Note: the PDK is modified. The flow below ran on IHP SG13G2 with a modified .lib file, in which the cells' delays, pin capacitances and power were randomly rescaled. The results are therefore not those of the original IHP SG13G2. The other PDK files (.lef, .gds, wire RC) are unchanged.

## config.mk

```make
export PLATFORM = ihp-sg13g2
export DESIGN_NAME = ff256_ct_seq_demux_8_64
export DESIGN_NICKNAME = d
export VERILOG_FILES = /design/src/rtl/ff256_ct_seq_demux_8_64.sv
export SDC_FILE = /design/constraint.sdc
export NUM_CORES = 1
export LEC_CHECK = 0
export BUFFER_PORTS_ARGS = -buffer_cell sg13g2_buf_1
export CORE_ASPECT_RATIO = 1.25
export CORE_UTILIZATION = 56
export CTS_CLUSTER_DIAMETER = 60
export DETAILED_ROUTE_END_ITERATION = 6
export GPL_TIMING_DRIVEN = 0
export LIB_FILES = /design/modified/sg13g2_stdcell_typ_1p20V_25C.lib
export PLACE_DENSITY = 0.81
export SKIP_CTS_REPAIR_TIMING = 1
export SYNTH_ARGS = -nofsm -noshare
export SYNTH_HDL_FRONTEND = slang
export SYNTH_SLANG_ARGS = --single-unit
```

## constraint.sdc

```tcl
create_clock -name clk -period 1.08 [get_ports clk]
set_clock_uncertainty 0.15 [all_clocks]
set_input_delay 0.216 -clock clk [delete_from_list [all_inputs] [get_ports clk]]
set_output_delay 0.216 -clock clk [all_outputs]
set_load 0.05 [all_outputs]
```

## src/rtl/ff256_ct_seq_demux_8_64.sv

```systemverilog
// rtl/ff256_ct_seq_demux_8_64.sv - byte-to-word deserializer with valid/ready on both sides
// Gathers N_BYTES serial bytes into one word, byte 0 in the LSBs.
module ff256_ct_seq_demux_8_64 #(
  parameter int BYTE_W  = 8,
  parameter int N_BYTES = 8,
  parameter int IDX_W   = $clog2(N_BYTES)
) (
  input  logic                      clk,
  input  logic                      rst_n,
  input  logic                      clear,
  input  logic [BYTE_W-1:0]         x_in,
  input  logic                      x_in_valid,
  output logic                      x_in_ready,
  output logic [BYTE_W*N_BYTES-1:0] x_out,
  output logic                      x_out_valid,
  input  logic                      x_out_ready,
  output logic [IDX_W-1:0]          byte_idx
);

  typedef enum logic {ST_FILL, ST_FULL} state_t;

  localparam logic [IDX_W-1:0] LAST_IDX = IDX_W'(N_BYTES - 1);

  state_t                          r_state;
  state_t                          w_state_nxt;
  logic [IDX_W-1:0]                r_byte_idx;
  logic [BYTE_W*(N_BYTES-1)-1:0]   r_shadow;
  logic [BYTE_W*N_BYTES-1:0]       r_x_out;
  logic                            w_in_ready;
  logic                            w_byte_acc;
  logic                            w_word_acc;

  // In FULL the next word's byte 0 may enter only while the current word drains.
  assign w_in_ready = ~clear & ((r_state == ST_FILL) | x_out_ready);
  assign w_byte_acc = x_in_valid & w_in_ready;
  assign w_word_acc = (r_state == ST_FULL) & x_out_ready & ~clear;

  assign x_in_ready  = w_in_ready;
  assign x_out_valid = (r_state == ST_FULL);
  assign x_out       = r_x_out;
  assign byte_idx    = r_byte_idx;

  always_ff @(posedge clk or negedge rst_n) begin
    if (!rst_n) begin
      r_state <= ST_FILL;
    end else begin
      r_state <= w_state_nxt;
    end
  end

  always_comb begin
    w_state_nxt = r_state;
    if (clear) begin
      w_state_nxt = ST_FILL;
    end else begin
      case (r_state)
        ST_FILL: if (w_byte_acc && (r_byte_idx == LAST_IDX)) w_state_nxt = ST_FULL;
        ST_FULL: if (w_word_acc) w_state_nxt = ST_FILL;
        default: w_state_nxt = ST_FILL;
      endcase
    end
  end

  always_ff @(posedge clk or negedge rst_n) begin
    if (!rst_n) begin
      r_byte_idx <= '0;
      r_shadow   <= '0;
      r_x_out    <= '0;
    end else if (clear) begin
      r_byte_idx <= '0;
      r_shadow   <= '0;
    end else if (w_byte_acc) begin
      if (r_state == ST_FULL) begin
        r_shadow[BYTE_W-1:0] <= x_in;
        r_byte_idx           <= IDX_W'(1);
      end else if (r_byte_idx == LAST_IDX) begin
        // Last byte goes straight to the output word, bypassing the shadow.
        r_x_out    <= {x_in, r_shadow};
        r_byte_idx <= '0;
      end else begin
        for (int k = 0; k < N_BYTES - 1; k++) begin
          if (r_byte_idx == IDX_W'(k)) r_shadow[k*BYTE_W +: BYTE_W] <= x_in;
        end
        r_byte_idx <= r_byte_idx + IDX_W'(1);
      end
    end
  end

endmodule

```

## ihp-sg13g2_excerpts/config.mk

```make
# From ihp-sg13g2/config.mk (excerpt)
# The design's config.mk overrides what is set with ?=.
export DONT_USE_CELLS += \
sg13g2_lgcp_1 \
sg13g2_sighold \
sg13g2_slgcp_1 \
sg13g2_dfrbp_2
export IO_PLACER_V ?= Metal2
export IO_PLACER_H ?= Metal3
export MIN_ROUTING_LAYER    ?= Metal2
export MAX_ROUTING_LAYER    ?= Metal5
```

## ihp-sg13g2_excerpts/tech.lef

```lef
# From ihp-sg13g2/lef/sg13g2_tech.lef (excerpt)
LAYER Metal2
  TYPE ROUTING ;
  DIRECTION VERTICAL ;
  PITCH 0.48 ;
  WIDTH 0.20 ;
END Metal2
LAYER Metal3
  TYPE ROUTING ;
  DIRECTION HORIZONTAL ;
  PITCH 0.42 ;
  WIDTH 0.20 ;
END Metal3
LAYER Metal4
  TYPE ROUTING ;
  DIRECTION VERTICAL ;
  PITCH 0.48 ;
  WIDTH 0.20 ;
END Metal4
LAYER Metal5
  TYPE ROUTING ;
  DIRECTION HORIZONTAL ;
  PITCH 0.42 ;
  WIDTH 0.20 ;
END Metal5
# From ihp-sg13g2/lef/sg13g2_stdcell.lef (excerpt)
SITE CoreSite
  CLASS CORE ;
  SIZE 0.48 BY 3.78 ;
END CoreSite
```

## ihp-sg13g2_excerpts/setRC.tcl

```tcl
# From ihp-sg13g2/setRC.tcl (excerpt)
# kohm/um and pF/um, for estimates until the routed wires are extracted.
set_layer_rc -layer Metal2 -resistance 2.53519E-03 -capacitance 1.69121E-04
set_layer_rc -layer Metal3 -resistance 1.54329E-03 -capacitance 1.82832E-04
set_layer_rc -layer Metal4 -resistance 6.31424E-04 -capacitance 1.66454E-04
set_layer_rc -layer Metal5 -resistance 6.84051E-04 -capacitance 8.57431E-05
set_wire_rc -signal -resistance 2.07259E-03 -capacitance 1.73072E-04
set_wire_rc -clock -resistance 2.48603E-03 -capacitance 1.44812E-04
```

## ihp-sg13g2_excerpts/modified/cells.lib

```liberty
/* modified .lib: these are not the original PDK's values */
/* An excerpt, not the whole library; the values are the modified ones that the flow read. Cells:
   for some kinds of gate, the type with the most instances after synthesis of the first run. It
   also covers part of the worst setup path after layout of the first run. Some of that path's arcs
   have their delay table, with only the index points near the path's slews and loads. Further
   tables are examples, with their first few index points only. Other cells, attributes and tables
   are omitted. */
/* /design/modified/sg13g2_stdcell_typ_1p20V_25C.lib (modified) */
library (sg13g2_stdcell_typ_1p20V_25C) {
  delay_model : table_lookup;
  capacitive_load_unit (1,pf);
  leakage_power_unit : "1pW";
  time_unit : "1ns";
  voltage_unit : "1V";
  nom_voltage : 1.2;
  power_lut_template (POWER_7x7ds1) {
    variable_1 : input_transition_time;
    variable_2 : total_output_net_capacitance;
  }
  lu_table_template (TIMING_DELAY_7x7ds1) {
    variable_1 : input_net_transition;
    variable_2 : total_output_net_capacitance;
  }
  power_lut_template (passive_POWER_7x1ds1) {
    variable_1 : input_transition_time;
  }
  cell (sg13g2_a21oi_1) {
    area : 9.072;
    cell_leakage_power : 140.807;
    pin (Y) {
      direction : "output";
      function : "!((A1*A2)+B1)";
      max_capacitance : 0.3;
      timing () {
        related_pin : "A1";
        timing_sense : negative_unate;
        timing_type : combinational;
        cell_rise (TIMING_DELAY_7x7ds1) {
          index_1 ("0.0186, 0.0966");
          index_2 ("0.001, 0.0234, 0.039");
          values ( \
            "0.0469102, 0.178703, 0.268736", \
            "0.0726478, 0.211162, 0.301619" \
          );
        }
      }
    }
    pin (A1) {
      direction : "input";
      capacitance : 0.00325503;
    }
    pin (A2) {
      direction : "input";
      capacitance : 0.00329345;
    }
    pin (B1) {
      direction : "input";
      capacitance : 0.00310855;
    }
  }
  cell (sg13g2_and2_1) {
    area : 9.072;
    cell_leakage_power : 243.57;
    pin (X) {
      direction : "output";
      function : "(A*B)";
      max_capacitance : 0.3;
      timing () {
        related_pin : "A";
        timing_sense : positive_unate;
        timing_type : combinational;
        cell_rise (TIMING_DELAY_7x7ds1) {
          index_1 ("0.0186, 0.0966");
          index_2 ("0.001, 0.0234, 0.039");
          values ( \
            "0.0457453, 0.0932066, 0.123362", \
            "0.0679562, 0.116089, 0.146192" \
          );
        }
      }
    }
    pin (A) {
      direction : "input";
      capacitance : 0.00193235;
    }
    pin (B) {
      direction : "input";
      capacitance : 0.00192745;
    }
  }
  cell (sg13g2_buf_4) {
    area : 14.5152;
    pin (X) {
      direction : "output";
      function : "A";
      max_capacitance : 1.2;
      timing () {
        related_pin : "A";
        timing_sense : positive_unate;
        timing_type : combinational;
        cell_fall (TIMING_DELAY_7x7ds1) {
          index_1 ("0.0186, 0.0966");
          index_2 ("0.001, 0.0936");
          values ( \
            "0.0437112, 0.0886522", \
            "0.0698916, 0.115539" \
          );
        }
      }
    }
    pin (A) {
      direction : "input";
      capacitance : 0.00322087;
    }
  }
  cell (sg13g2_buf_8) {
    area : 23.5872;
    cell_leakage_power : 886.643;
    pin (X) {
      direction : "output";
      function : "A";
      max_capacitance : 2.4;
      timing () {
        related_pin : "A";
        timing_sense : positive_unate;
        timing_type : combinational;
        cell_rise (TIMING_DELAY_7x7ds1) {
          index_1 ("0.0186, 0.0966");
          index_2 ("0.001, 0.1872");
          values ( \
            "0.0391093, 0.0900977", \
            "0.0655749, 0.117387" \
          );
        }
        cell_fall (TIMING_DELAY_7x7ds1) {
          index_1 ("0.0186, 0.0966");
          index_2 ("0.001, 0.1872, 0.312");
          values ( \
            "0.0441286, 0.0900088, 0.115011", \
            "0.0701386, 0.116866, 0.14191" \
          );
        }
      }
    }
    pin (A) {
      direction : "input";
      capacitance : 0.00745223;
    }
  }
  cell (sg13g2_dfrbpq_1) {
    area : 48.9888;
    cell_leakage_power : 735.143;
    pin (Q) {
      direction : "output";
      function : "IQ";
      max_capacitance : 0.3;
      timing () {
        related_pin : "CLK";
        timing_sense : non_unate;
        timing_type : rising_edge;
        cell_rise (TIMING_DELAY_7x7ds1) {
          index_1 ("0.0186, 0.0966, 0.174");
          index_2 ("0.001, 0.0234, 0.039");
          values ( \
            "0.10004, 0.141796, 0.169518", \
            "0.124085, 0.166209, 0.194006", \
            "0.140513, 0.18256, 0.210349" \
          );
        }
      }
    }
    pin (CLK) {
      direction : "input";
      capacitance : 0.00227114;
      internal_power () {
        rise_power (passive_POWER_7x1ds1) {
          index_1 ("0.0186, 0.0966");
          values ( \
            "0.0156865, 0.0151379" \
          );
        }
      }
    }
    pin (D) {
      direction : "input";
      capacitance : 0.00116409;
    }
    pin (RESET_B) {
      direction : "input";
      capacitance : 0.00417106;
    }
    ff (IQ,IQN) {
      clear : "RESET_B'";
      clocked_on : "CLK";
      next_state : "D";
    }
  }
  cell (sg13g2_inv_1) {
    area : 5.4432;
    cell_leakage_power : 102.695;
    pin (Y) {
      direction : "output";
      function : "!(A)";
      max_capacitance : 0.3;
      timing () {
        related_pin : "A";
        timing_sense : negative_unate;
        timing_type : combinational;
        cell_rise (TIMING_DELAY_7x7ds1) {
          index_1 ("0.0186, 0.0966, 0.174");
          index_2 ("0.001, 0.0234, 0.039");
          values ( \
            "0.0125445, 0.0517871, 0.0781636", \
            "0.0242984, 0.0777012, 0.105129", \
            "0.0301702, 0.0982283, 0.128855" \
          );
        }
      }
    }
    pin (A) {
      direction : "input";
      capacitance : 0.00249468;
    }
  }
  cell (sg13g2_mux2_1) {
    area : 18.144;
    cell_leakage_power : 317.777;
    pin (X) {
      direction : "output";
      function : "(!S*A0)+(S*A1)";
      max_capacitance : 0.3;
      timing () {
        related_pin : "A0";
        timing_sense : positive_unate;
        timing_type : combinational;
        cell_rise (TIMING_DELAY_7x7ds1) {
          index_1 ("0.0186, 0.0966");
          index_2 ("0.001, 0.0234, 0.039");
          values ( \
            "0.0707639, 0.134018, 0.173778", \
            "0.102573, 0.166126, 0.205972" \
          );
        }
      }
      internal_power () {
        related_pin : "S";
        rise_power (POWER_7x7ds1) {
          index_1 ("0.0186, 0.0966, 0.174");
          index_2 ("0.001, 0.0234");
          values ( \
            "0.0100752, 0.0104977", \
            "0.00997383, 0.0103749", \
            "0.0099392, 0.0102617" \
          );
        }
      }
    }
    pin (A0) {
      direction : "input";
      capacitance : 0.00294738;
    }
    pin (A1) {
      direction : "input";
      capacitance : 0.00305769;
    }
    pin (S) {
      direction : "input";
      capacitance : 0.00535333;
    }
  }
  cell (sg13g2_nand2_1) {
    area : 7.2576;
    cell_leakage_power : 129.993;
    pin (Y) {
      direction : "output";
      function : "!(A*B)";
      max_capacitance : 0.3;
      timing () {
        related_pin : "A";
        timing_sense : negative_unate;
        timing_type : combinational;
        cell_rise (TIMING_DELAY_7x7ds1) {
          index_1 ("0.0186, 0.0966");
          index_2 ("0.001, 0.0234, 0.039");
          values ( \
            "0.0149939, 0.0573278, 0.0858634", \
            "0.0288457, 0.0854786, 0.115032" \
          );
        }
      }
      internal_power () {
        related_pin : "B";
        rise_power (POWER_7x7ds1) {
          index_1 ("0.0186, 0.0966");
          index_2 ("0.001, 0.0234, 0.039");
          values ( \
            "0.0036253, 0.0038995, 0.00385363", \
            "0.00334178, 0.00364651, 0.00365617" \
          );
        }
      }
    }
    pin (A) {
      direction : "input";
      capacitance : 0.00291479;
    }
    pin (B) {
      direction : "input";
      capacitance : 0.0030079;
    }
  }
  cell (sg13g2_nor2b_1) {
    area : 9.072;
    cell_leakage_power : 173.243;
    pin (Y) {
      direction : "output";
      function : "!(A+!B_N)";
      max_capacitance : 0.3;
    }
    pin (A) {
      direction : "input";
      capacitance : 0.0026019;
    }
    pin (B_N) {
      direction : "input";
      capacitance : 0.00201668;
    }
  }
  cell (sg13g2_nor2b_2) {
    area : 12.7008;
    pin (Y) {
      direction : "output";
      function : "!(A+!B_N)";
      max_capacitance : 0.6;
      timing () {
        related_pin : "A";
        timing_sense : negative_unate;
        timing_type : combinational;
        cell_rise (TIMING_DELAY_7x7ds1) {
          index_1 ("0.0186, 0.0966");
          index_2 ("0.001, 0.0468");
          values ( \
            "0.0227342, 0.123519", \
            "0.0379659, 0.14966" \
          );
        }
      }
    }
    pin (A) {
      direction : "input";
      capacitance : 0.00504777;
    }
    pin (B_N) {
      direction : "input";
      capacitance : 0.00238562;
    }
  }
  cell (sg13g2_o21ai_1) {
    area : 9.072;
    cell_leakage_power : 186.161;
    pin (Y) {
      direction : "output";
      function : "!((A1+A2)*B1)";
      max_capacitance : 0.3;
      timing () {
        related_pin : "A1";
        timing_sense : negative_unate;
        timing_type : combinational;
        cell_rise (TIMING_DELAY_7x7ds1) {
          index_1 ("0.0186, 0.0966, 0.174");
          index_2 ("0.001, 0.0234");
          values ( \
            "0.0454522, 0.152066", \
            "0.0648368, 0.174102", \
            "0.0774411, 0.19296" \
          );
        }
      }
    }
    pin (A1) {
      direction : "input";
      capacitance : 0.00296696;
    }
    pin (A2) {
      direction : "input";
      capacitance : 0.00293973;
    }
    pin (B1) {
      direction : "input";
      capacitance : 0.00282447;
    }
  }
  cell (sg13g2_or3_1) {
    area : 12.7008;
    cell_leakage_power : 234.092;
    pin (X) {
      direction : "output";
      function : "(A+B+C)";
      max_capacitance : 0.3;
      timing () {
        related_pin : "A";
        timing_sense : positive_unate;
        timing_type : combinational;
        cell_rise (TIMING_DELAY_7x7ds1) {
          index_1 ("0.0186, 0.0966");
          index_2 ("0.001, 0.0234");
          values ( \
            "0.040025, 0.0819621", \
            "0.065374, 0.107556" \
          );
        }
      }
    }
    pin (A) {
      direction : "input";
      capacitance : 0.00285365;
    }
    pin (B) {
      direction : "input";
      capacitance : 0.00278039;
    }
    pin (C) {
      direction : "input";
      capacitance : 0.00264339;
    }
  }
}
```

# results with the modified .lib
-- Cells and area after synthesis of the first run, for the excerpt's cell types
- cells by type (cell type ; count ; total area (sq um)):
    dfrbpq_1 ; 124 ; 6074.6
    mux2_1 ; 72 ; 1306.4
    nand2_1 ; 51 ; 370.1
    a21oi_1 ; 29 ; 263.1
    buf_8 ; 13 ; 306.6
    nor2b_1 ; 9 ; 81.6
    o21ai_1 ; 9 ; 81.6
    inv_1 ; 5 ; 27.2
    or3_1 ; 2 ; 25.4
    buf_4 ; 1 ; 14.5
    and2_1 ; 1 ; 9.1
    types not in the excerpt (15) ; 103 ; 1102.9
    total ; 419 ; 9663.2

-- Worst setup path after layout of the first run, arc by arc
Extracted parasitics: loads include the wires, and delays are computed at the effective capacitance, not at the whole load.
- path type: input-to-output
- input arrival: 0.2160 ns
- arcs (cell type ; timing arc ; transitions ; wire delay to the input (ns) ; slew at the input (ns) ; fanout ; output load (pF) ; arc delay (ns)):
    buf_8 ; A -> X ; fall -> fall ; 0.0002 ; 0.0005 ; 2 ; 0.0204 ; 0.0428
    buf_8 ; A -> X ; fall -> fall ; 0.0004 ; 0.0156 ; 3 ; 0.0129 ; 0.0461
    buf_8 ; A -> X ; fall -> fall ; 0.0000 ; 0.0142 ; 8 ; 0.0371 ; 0.0513
    buf_8 ; A -> X ; fall -> fall ; 0.0006 ; 0.0198 ; 3 ; 0.0278 ; 0.0510
    buf_8 ; A -> X ; fall -> fall ; 0.0002 ; 0.0178 ; 8 ; 0.0465 ; 0.0545
    buf_4 ; A -> X ; fall -> fall ; 0.0004 ; 0.0222 ; 3 ; 0.0232 ; 0.0556
    buf_8 ; A -> X ; fall -> fall ; 0.0003 ; 0.0221 ; 8 ; 0.0417 ; 0.0552
    nor2b_2 ; A -> Y ; fall -> rise ; 0.0003 ; 0.0211 ; 1 ; 0.0142 ; 0.0523
    buf_8 ; A -> X ; rise -> rise ; 0.0002 ; 0.0550 ; 1 ; 0.0527 ; 0.0654
- arrival time: 0.6937 ns
- data required time: 0.7140 ns
- setup slack: 0.0203 ns

# results with the modified .lib
==> out/qor.yml, run 1 <==
violations: "max-fanout violations"
slew_violations: 0
postRouteAntennaNets: 0
grt_max_degree: 17
worstSetupPathType: "input pin to primary output"
routedWlPerCell_um: 30.8
r2r_end: "x_out[19]"
cts-buffers-inserted: 49
die-height_um: 182
fmax_ghz: 0.944
ys_seq_area_share_pct: 62.9
cts_sinks: 124
core_sq_um: 16800
netlist_top_cells_area: "dfrbpq_1 (63%), mux2_1 (14%), nand2_1 (3.8%)"
wirelength_metal2_um: 9840
io_buffers: 73
drt_wl_total_um: 18200
io_pins: 82
synth_fp_nets: 432
reg2reg_from: "byte_idx[0]"
tritoncts: "done"
hp-class: "input pin to flip-flop"
setup_viol_count_final: 0
dpl_cell_area_sq_um: 10500
syn_inst: 419
grt_pass1_vias: 3862
fin_nets: 601
synth_seq_cells: 124
synth-main-ff-cell: "dfrbpq_1"
hold_ws_ns: 0.0218
syn_to_final_growth_pct: 26.9
final_util_pct: 72.9
max-cap-violations: 0
status: "finished with violations"
vias: 3712
cts.clk_slew.worst_paths_ns: 0.01
clk_latency_ns: 0.22
num_rows: 38
synth_top_area_share_pct: 62.9
cp-endpoint: "x_in_ready"
drv_fanout: 1
n_antenna_cell: 0
dr.pass1.iters: 4
drt_iter0_markers: 197
required_ns: 0.71
start_util_pct: 57.4
route.metal4.wl_um: 1130
grt_antenna_before_repair: 0
fp.dieW_um: 152
reg2reg_depth: 10
crit_path_start_kind: "input pin"
vdd_drop_max_uv: 34500
tns_ns: 0
synth-warning-count: 1
yosys.area.top_type: "dfrbpq_1"
synthDistinctLibCells: 26
startpoint: "clear"
drive_gt1_share_pct: 20.5
p_leak_nw: 653
reg2reg_slack_ns: 0.06
route.metal3.wl_um: 7210
critPathMaxFanout: 8
vias_per_cell: 6.29
drcViolationCount: 0
p_per_area_nw_per_um2: 1460
h-tree-depth: 5
tightest_slew_ns: 0.261
nFillCells: 676
die-area_sq_um: 27700
grt_pass1_wl_um: 27800
clockBufferDepth: 3
postLayoutCellArea_sq_um: 12300
hold_viol: 0
taps: 0
cts_root_buf: "buf_8"
groute.usage.overall_pct: 9.08
crit_arrival_ns: 0.69
slew_headroom_pct: 89.6
power_w: 0.0179
syn_area_per_cell_sq_um: 23.1
gp_congestion: 0.488
fin_crit_sh_pct: 98.1
finalCriticalPeriod_ns: 1.06
grt-ovfl-total: 0
hpwl_um: 12600
end_kind: "primary output"
syn_area_sq_um: 9660
[cell usage after synthesis, types with 3 or more instances]
cell / number
nor2_1: 3
dfrbpq_1: 124
buf_1: 8
nor3_2: 3
o21ai_1: 9
buf_8: 13
buf_2: 12
nand2b_1: 37
nand3b_1: 3
a21oi_1: 29
nand2_2: 6
inv_1: 5
a22oi_1: 8
nand2_1: 51
a21oi_2: 16
mux2_1: 72
nor2b_1: 9
[power breakdown]
part / total (W) / switching [W] / internal, W
logic: 0.000432 / 0.000225 / 0.000207
registers: 0.00899 / 0.0000247 / 0.00896
clock network: 0.00846 / 0.00151 / 0.00695
total: 0.0179 / 0.00176 / 0.0161
[flip-flops by register name (all words and copies together), names as in the netlist]
register,flops
r_shadow,56
byte_idx,3
x_out,64
x_out_valid,1
[routing by layer]
metal	GRT usage, %	share of wire [%]	vias to the layer above
Metal1	-	-	1882
Metal2	24.8	54	1709
Metal3	12.5	40	118
Metal4	0.676	6.2	3
Metal5	0	0.049	-
[worst min-delay path by stage]
stage	end	from	depth (start not counted)	slack (ns)
CTS	r_shadow[31]	x_in[7]	3	0.02
floorplan	r_shadow[0]	r_shadow[0]	2	0.02
global placement	r_shadow[2]	r_shadow[2]	2	0.03
global route	r_shadow[20]	x_in[4]	3	0.02
detailed placement	r_shadow[2]	r_shadow[2]	2	0.03
finish	x_out_valid	x_out_ready	3	0.02
[cell type report]
type | count | area (sq um) | area share, %
plain buffers | 34 | 512 | 4.17
clock buffers | 49 | 1500 | 12.3
clock inverters | 4 | 21.8 | 0.178
multi-input cells | 256 | 3080 | 25.1
inverters | 5 | 27.2 | 0.222
repair buffers | 118 | 1050 | 8.54
flip-flops and latches | 124 | 6070 | 49.5
[placed cells by master, fill, tap and decap left out]
master,synthesis,routed
a21oi_1,29,29
a21oi_2,16,16
a221oi_1,1,1
a22oi_1,8,8
and2_1,1,1
buf_1,8,110
buf_16,0,16
buf_2,12,14
buf_4,1,3
buf_8,13,58
dfrbpq_1,124,124
inv_1,5,9
mux2_1,72,72
nand2_1,51,51
nand2_2,6,6
nand2b_1,37,37
nand2b_2,1,1
nand3b_1,3,3
nor2_1,3,3
nor2_2,1,1
nor2b_1,9,8
nor2b_2,0,1
nor3_2,3,3
nor4_2,2,2
o21ai_1,9,9
or2_1,1,1
or3_1,2,2
or4_1,1,1
[per-stage QoR]
step,std cells,setup WS [ns]
global route,590,-0.00221
floorplan,419,0.0248
finish,590,0.0203
CTS,585,-0.362
global placement,492,-1.02
detailed placement,532,-0.464
[critical path, stage by stage]
cell and delay [ns]:
buf_8 0.04, buf_8 0.05, buf_8 0.05, buf_8 0.05, buf_8 0.05, buf_4 0.06, buf_8 0.06, nor2b_2 0.05
buf_8 0.07
[cells by family after synthesis]
| logic type | count (synthesis) | share of synthesized area [%] |
|---|---|---|
| AOI/OAI and AO/OA | 63 | 7.02 |
| buffers and inverters | 39 | 5.33 |
| DFF | 124 | 62.9 |
| muxes | 72 | 13.5 |
| and+or+nand+nor | 121 | 11.3 |
(Power assumes the default switching activity.)
==> run 2, diff against run 1 <==
--- a/config.mk
+++ b/config.mk
@@ -5,6 +5,7 @@
 export SDC_FILE = /design/constraint.sdc
 export NUM_CORES = 1
 export LEC_CHECK = 0
+export ABC_AREA = 1
 export BUFFER_PORTS_ARGS = -buffer_cell sg13g2_buf_1
 export CORE_ASPECT_RATIO = 1.25
 export CORE_UTILIZATION = 56
@@ -13,6 +14,7 @@
 export GPL_TIMING_DRIVEN = 0
 export LIB_FILES = /design/modified/sg13g2_stdcell_typ_1p20V_25C.lib
 export PLACE_DENSITY = 0.81
+export SETUP_SLACK_MARGIN = 0.05
 export SKIP_CTS_REPAIR_TIMING = 1
 export SYNTH_ARGS = -nofsm -noshare
 export SYNTH_HDL_FRONTEND = slang
# results with the modified .lib
==> run 2 against run 1 <==
Effect of this change:
- the flow still finishes with violations (max-fanout violations)
- flip-flop and latch count stayed put
- clock power hardly changed
- worst hold slack worse by 0.0021 ns
- die area is 1.6% lower
- utilization is 0.22 points higher
- maximum frequency is 6.4% higher
==> out/qor.yml, run 2 <==
status: "finished with violations"
violations: "max-fanout violations"
p_leak_nw: 630  # -3.6%
drive_gt1_share_pct: 9.69  # -11 points
fin_crit_sh_pct: 92.2  # -5.9 points
cts.clk_slew.worst_paths_ns: 0.02  # about the same
hp-class: "input pin to flip-flop"
hpwl_um: 14200  # +13%
cts_sinks: 124  # unchanged
yosys.cell_count.top_type: "dfrbpq_1"
n_antenna_cell: 0  # unchanged
drt_iter0_markers: 383  # +94%
synth_top_area_share_pct: 64.2  # +1.3 points
end_kind: "primary output"
syn_area_per_cell_sq_um: 17.1  # -26%
final_cell_mix: "buf_1 (152), dfrbpq_1 (123), nand2_1 (120)"
syn_inst: 554  # +32%
dr.pass1.iters: 4  # unchanged
slew_violations: 0  # unchanged
metal3_usage_pct: 13.6  # +1.1 points
synth_fp_nets: 567  # +31%
p_per_area_nw_per_um2: 1490  # +2.2%
synth_seq_cells: 124  # unchanged
synthDistinctLibCells: 15  # -42%
syn_to_final_growth_pct: 28.4
finalNonFillerCells: 753  # +28%
clockBufferDepth: 3  # unchanged
taps: 0  # unchanged
gr-max-usage-layer: "Metal2"
core_sq_um: 16600  # -1.2%
hold_viol: 0  # unchanged
tightest_slew_ns: 0.349  # +0.0876 ns
fin_nets: 764  # +27%
grt_antenna_before_repair: 0  # unchanged
vias: 4716  # +27%
nFillCells: 685  # +1.3%
use_metal2_pct: 29.0  # +4.2 points
grt_max_degree: 17  # unchanged
die-height_um: 180  # -0.85%
critPathMaxFanout: 8  # unchanged
routedWlPerCell_um: 26.6  # -14%
drv_fanout: 1  # unchanged
tns_ns: 0  # unchanged
final_util_pct: 73.1  # +0.22 points
vdd_drop_max_uv: 19900  # -42%
postRouteAntennaNets: 0  # unchanged
h-tree-depth: 5  # unchanged
drt_wl_total_um: 20100  # +10%
layout_commonest_cell: "buf_1"
place_inst: 689  # +30%
gp_congestion: 0.517  # +5.9%
fp.dieW_um: 151  # -0.81%
io_pins: 82  # unchanged
setup_viol_count_final: 0  # unchanged
hold_ws_ns: 0.0197  # -0.00209 ns
finalCriticalPeriod_ns: 0.996  # -0.0636 ns
ys_seq_area_share_pct: 64.2  # +1.3 points
worstSetupPathType: "input pin to primary output"
crit_arrival_ns: 0.63  # -0.06 ns
grt-ovfl-total: 0  # unchanged
required_ns: 0.71  # about the same
synth-main-ff-cell: "dfrbpq_1"
syn_area_sq_um: 9460  # -2.1%
cts-buffers-inserted: 49  # unchanged
cts_root_buf: "buf_8"
synth-warning-count: 1  # unchanged
vias_per_cell: 6.26  # -0.45%
die-area_sq_um: 27300  # -1.6%
clk_latency_ns: 0.23  # about the same
slew_headroom_pct: 86.1  # -3.5 points
groute.usage.overall_pct: 10.2  # +1.1 points
fmax_ghz: 1.00  # +6.4%
crit_path_start_kind: "input pin"
netlist_top_cells_area: "dfrbpq_1 (64%), nand2_1 (9.3%), o21ai_1 (8.9%)"
grt_pass1_wl_um: 31700  # +14%
yosys.area.top_type: "dfrbpq_1"
use_metal4_pct: 0.216  # -0.46 points
io_buffers: 81  # +11%
drcViolationCount: 0  # unchanged
max-cap-violations: 0  # unchanged
grt_pass1_vias: 4619  # +20%
synth_commonest_cells: "dfrbpq_1 (124), nand2_1 (121), o21ai_1 (93)"
rsz0062_at_grt: "false"
num_rows: 38  # unchanged
largest_register_ffs: 64  # unchanged
start_util_pct: 56.9  # -0.50 points
tritoncts: "done"
-- run 2: changes by cell type in the layout (fill, tap and decap cells not counted), moves of 29 or more --
cell and change:
nand2b_1 -37, inv_1 +75, nand2_1 +69, nand3_1 +54, buf_1 +42, mux2_1 -72
o21ai_1 +84, a21oi_1 -29
-- run 2: critical path, stage by stage --
cell    delay, ns
buf_1        0.06
buf_1        0.06
buf_1        0.09
nor2_1       0.09
buf_4        0.10
-- run 2: cell families after synthesis --
| family | synth area share (%) |
|---|---|
| and+or+nand+nor | 19.3 |
| DFF | 64.2 |
| buffers and inverters | 7.48 |
| AOI/OAI and AO/OA | 8.92 |
| xor gates and xnor gates | 0.153 |
-- run 2: cell type report --
cell class / count / area (sq um) / share of cell area [%]
plain buffers: 34 / 272 / 2.24
flip-flops and latches: 124 / 6080 / 50.0
clock inverters: 4 / 21.8 / 0.179
clock buffers: 49 / 1500 / 12.4
inverters: 80 / 435 / 3.58
repair buffers: 146 / 1160 / 9.51
multi-input cells: 316 / 2680 / 22.1
-- run 2: where the power goes --
part,internal (W),switching (W)
logic,0.000204,0.000333
clock network,0.00695,0.00151
registers,0.00906,0.0000383
total,0.0162,0.00189
-- run 2: path summary, 6_finish.rpt --
check / start / to / slack [ns] / cells past startpoint
worst max register to register: byte_idx[1] / r_shadow[3] / 0.11 / 9
max in group asynchronous: rst_n / r_shadow[38] / 0.22 / 5
worst min-delay path: clear / x_out_valid / 0.02 / 3
worst min register to register: x_out[45] / x_out[45] / 0.02 / 2
worst max-delay path: clear / x_in_ready / 0.08 / 5
min in group asynchronous: rst_n / x_out_valid / 0.16 / 3
-- run 2: routing by layer --
layer	routed length (um)	up-vias	part of all wire, %
Metal5	53	-	0.26
Metal3	7760	226	39
Metal1	-	2303	-
Metal4	1400	8	7.0
Metal2	10900	2179	54
-- run 2: stage by stage --
step	power [W]	cell area [sq um]	setup slack (ns)
2_1_floorplan	0.00941	9460	0.155
3_3_place_gp	0.00959	10100	-1.01
3_5_place_dp	0.00963	10400	-0.0980
4_1_cts	0.0181	12000	0.0274
5_1_grt	0.0184	12100	0.0436
6_report	0.0181	12100	0.0839
==> run 3, diff against run 2 <==
--- a/config.mk
+++ b/config.mk
@@ -6,14 +6,14 @@
 export NUM_CORES = 1
 export LEC_CHECK = 0
 export ABC_AREA = 1
-export BUFFER_PORTS_ARGS = -buffer_cell sg13g2_buf_1
 export CORE_ASPECT_RATIO = 1.25
-export CORE_UTILIZATION = 56
+export CORE_UTILIZATION = 61
 export CTS_CLUSTER_DIAMETER = 60
 export DETAILED_ROUTE_END_ITERATION = 6
+export DONT_BUFFER_PORTS = 1
 export GPL_TIMING_DRIVEN = 0
 export LIB_FILES = /design/modified/sg13g2_stdcell_typ_1p20V_25C.lib
-export PLACE_DENSITY = 0.81
+export PLACE_DENSITY = 0.88
 export SETUP_SLACK_MARGIN = 0.05
 export SKIP_CTS_REPAIR_TIMING = 1
 export SYNTH_ARGS = -nofsm -noshare
==> constraint.sdc (replaced) <==
create_clock -name clk -period 1.08 [get_ports clk]
set_clock_uncertainty 0.15 [all_clocks]
set_input_delay 0.054 -clock clk [delete_from_list [all_inputs] [get_ports clk]]
set_output_delay 0.054 -clock clk [all_outputs]
set_load 0.05 [all_outputs]
# results with the modified .lib
==> run 3 against run 2 <==
Effect of this change:
- the run ends with negative hold slack, max-fanout violations unresolved
- final cell count down 12%
- register-to-register slack worse by 0.05 ns
- die area down 6.5%
- sequential power up 0.5%
- maximum frequency down 2.6%
- sequential share of layout area up 5.1 points
- clock-buffer cell count unchanged
- worst hold slack worse by 0.32 ns
- flip-flop and latch count unchanged
- combinational power down 21%
==> out/qor.yml, run 3 (synthesis results as in run 2) <==
status: "finished with violations"
violations: "negative hold slack, max-fanout violations"
dpl_cell_area_sq_um: 9700  # -7.1%
crit_arrival_ns: 1.06  # +0.43 ns
drcViolationCount: 0  # unchanged
io_pins: 82  # unchanged
reg2reg_slack_ns: 0.06  # -0.05 ns
start_util_pct: 62.7  # +5.8 points
rsz0062_at_grt: "true"
n_antenna_cell: 0  # unchanged
drv_fanout: 1  # unchanged
clk_latency_ns: 0.28  # +0.05 ns
fin_crit_sh_pct: 94.7  # +2.5 points
fp.dieW_um: 146  # -3.2%
core_sq_um: 15100  # -9.2%
drt_wl_total_um: 19300  # -3.9%
sequentialPowerShare_pct: 64.1  # +14 points
final_cell_mix: "nand2_1 (120), dfrbpq_1 (120), o21ai_1 (93)"
clockBufferDepth: 3  # unchanged
worstSetupPathType: "flip-flop to flip-flop"
required_ns: 1.12  # +0.41 ns
dr.pass1.iters: 5  # +1
setup_viol_count_final: 0  # unchanged
hp-class: "input pin to async pin"
grt_pass1_vias: 4211  # -8.8%
route.metal4.wl_um: 1370  # -1.9%
finalCriticalPeriod_ns: 1.02  # +0.0268 ns
end_kind: "flip-flop"
h-tree-depth: 5  # unchanged
tritoncts: "done"
drive_gt1_share_pct: 12.6  # +2.9 points
max-cap-violations: 0  # unchanged
vias_per_cell: 6.64  # +6.0%
fin_nets: 677  # -11%
grt_pass1_wl_um: 28400  # -10%
top_layer: "Metal5"
critPathMaxFanout: 8  # unchanged
hold_viol: 183  # +183
groute.usage.overall_pct: 9.93  # -0.28 points
grt-ovfl-total: 0  # unchanged
largest_register_ffs: 64  # unchanged
hpwl_um: 12500  # -12%
grt_antenna_before_repair: 0  # unchanged
vdd_drop_max_uv: 12000  # -40%
cts_root_buf: "buf_4"
die-height_um: 174  # -3.4%
slew_headroom_pct: 87.3  # +1.2 points
power.switching_w: 0.00153  # -19%
route.metal3.wl_um: 7590  # -2.2%
switching_share_pct: 10.7  # +0.29 points
power_w: 0.0143  # -21%
postLayoutCellArea_sq_um: 11000  # -9.2%
p_leak_nw: 559  # -11%
vias: 4423  # -6.2%
wirelength_metal2_um: 10300  # -4.9%
num_rows: 36  # -5.3%
drt_iter0_markers: 314  # -18%
reg2reg_depth: 7  # -2
cts.clk_slew.worst_paths_ns: 0.03  # about the same
tightest_slew_ns: 0.317  # -0.0312 ns
postRouteAntennaNets: 0  # unchanged
routedWlPerCell_um: 29.0  # +8.7%
reg2reg_from: "x_out_valid"
r2r_end: "x_out[62]"
cp-endpoint: "x_out[62]"
cts_sinks: 124  # unchanged
slew_violations: 0  # unchanged
fmax_ghz: 0.978  # -2.6%
cts-buffers-inserted: 49  # unchanged
startpoint: "x_out_valid"
crit_path_start_kind: "flip-flop"
die-area_sq_um: 25500  # -6.5%
p_comb_share_pct: 3.0  # about the same
hold_ws_ns: -0.305  # -0.324 ns
grt_max_degree: 125  # +108
syn_to_final_growth_pct: 16.6
gp_congestion: 0.495  # -4.3%
clock_power_share_pct: 32.9  # -14 points
taps: 0  # unchanged
p_int_w: 0.0127  # -21%
io_buffers: 0  # -100%
p_per_area_nw_per_um2: 1290  # -13%
-- run 3: cell count changes in the layout (fill, tap and decap cells not counted) --
cell	before	now
buf_1	152	42
buf_2	18	26
dlygate4sd3_1	9	25
nor2_2	1	2
dfrbpq_2	1	4
buf_16	16	0
nor2_1	17	16
dfrbpq_1	123	120
buf_4	1	33
buf_8	33	16
-- run 3: area by class of cell --
class                      count  area [sq um]
clock inverter                 4          21.8
sequential                   124          6080
inverter                      80           435
buffer                        34           272
fill                         616          4060
clock buffer                  49           856
timing repair buffer          59           677
multi-input combinational    316          2690
-- run 3: how the worst min path moves through the flow --
stage,startpoint,endpoint,slack [ns],cells after the start
floorplan,rst_n,byte_idx[0],-0.03,0
global placement,x_in_valid,byte_idx[0],-0.02,2
detailed placement,x_in_valid,byte_idx[0],-0.02,2
CTS,x_in[0],x_out[56],-0.30,2
global route,rst_n,x_out[59],-0.31,0
finish,rst_n,x_out[59],-0.30,0
-- run 3: power by group through the flow --
| stage | Clock, W | Sequential [W] | Combinational (W) |
|---|---|---|---|
| floorplan | 0 | 0.00919 | 0.000221 |
| global placement | 0 | 0.00920 | 0.000276 |
| detailed placement | 0 | 0.00920 | 0.000316 |
| CTS | 0.00468 | 0.00914 | 0.000322 |
| global route | 0.00493 | 0.00915 | 0.000457 |
| finish | 0.00469 | 0.00915 | 0.000424 |
-- run 3: critical path: stages, from the launching register on --
cell,delay [ns]
dfrbpq_2,0.17
nor3_2,0.11
nand3b_1,0.07
buf_2,0.07
buf_2,0.09
buf_2,0.07
buf_1,0.10
o21ai_1,0.10
-- run 3: stage by stage --
step / setup slack [ns] / hold WS [ns] / setup TNS, ns / util, % / cells
floorplan: 0.234 / -0.0339 / 0 / - / 554
global placement: 0.102 / -0.0244 / 0 / 62.7 / 554
detailed placement: -0.0617 / -0.0181 / -1.89 / 64.3 / 587
CTS: -0.0919 / -0.303 / -2.29 / 70.1 / 640
global route: 0.0121 / -0.308 / 0 / 73.1 / 666
finish: 0.0571 / -0.305 / 0 / 73.1 / 666
-- run 3: routing by layer --
| layer | vias up | GRT usage, % |
|---|---|---|
| Metal1 | 2121 | - |
| Metal2 | 2069 | 27.3 |
| Metal3 | 229 | 13.6 |
| Metal4 | 4 | 0.627 |
| Metal5 | - | 0 |
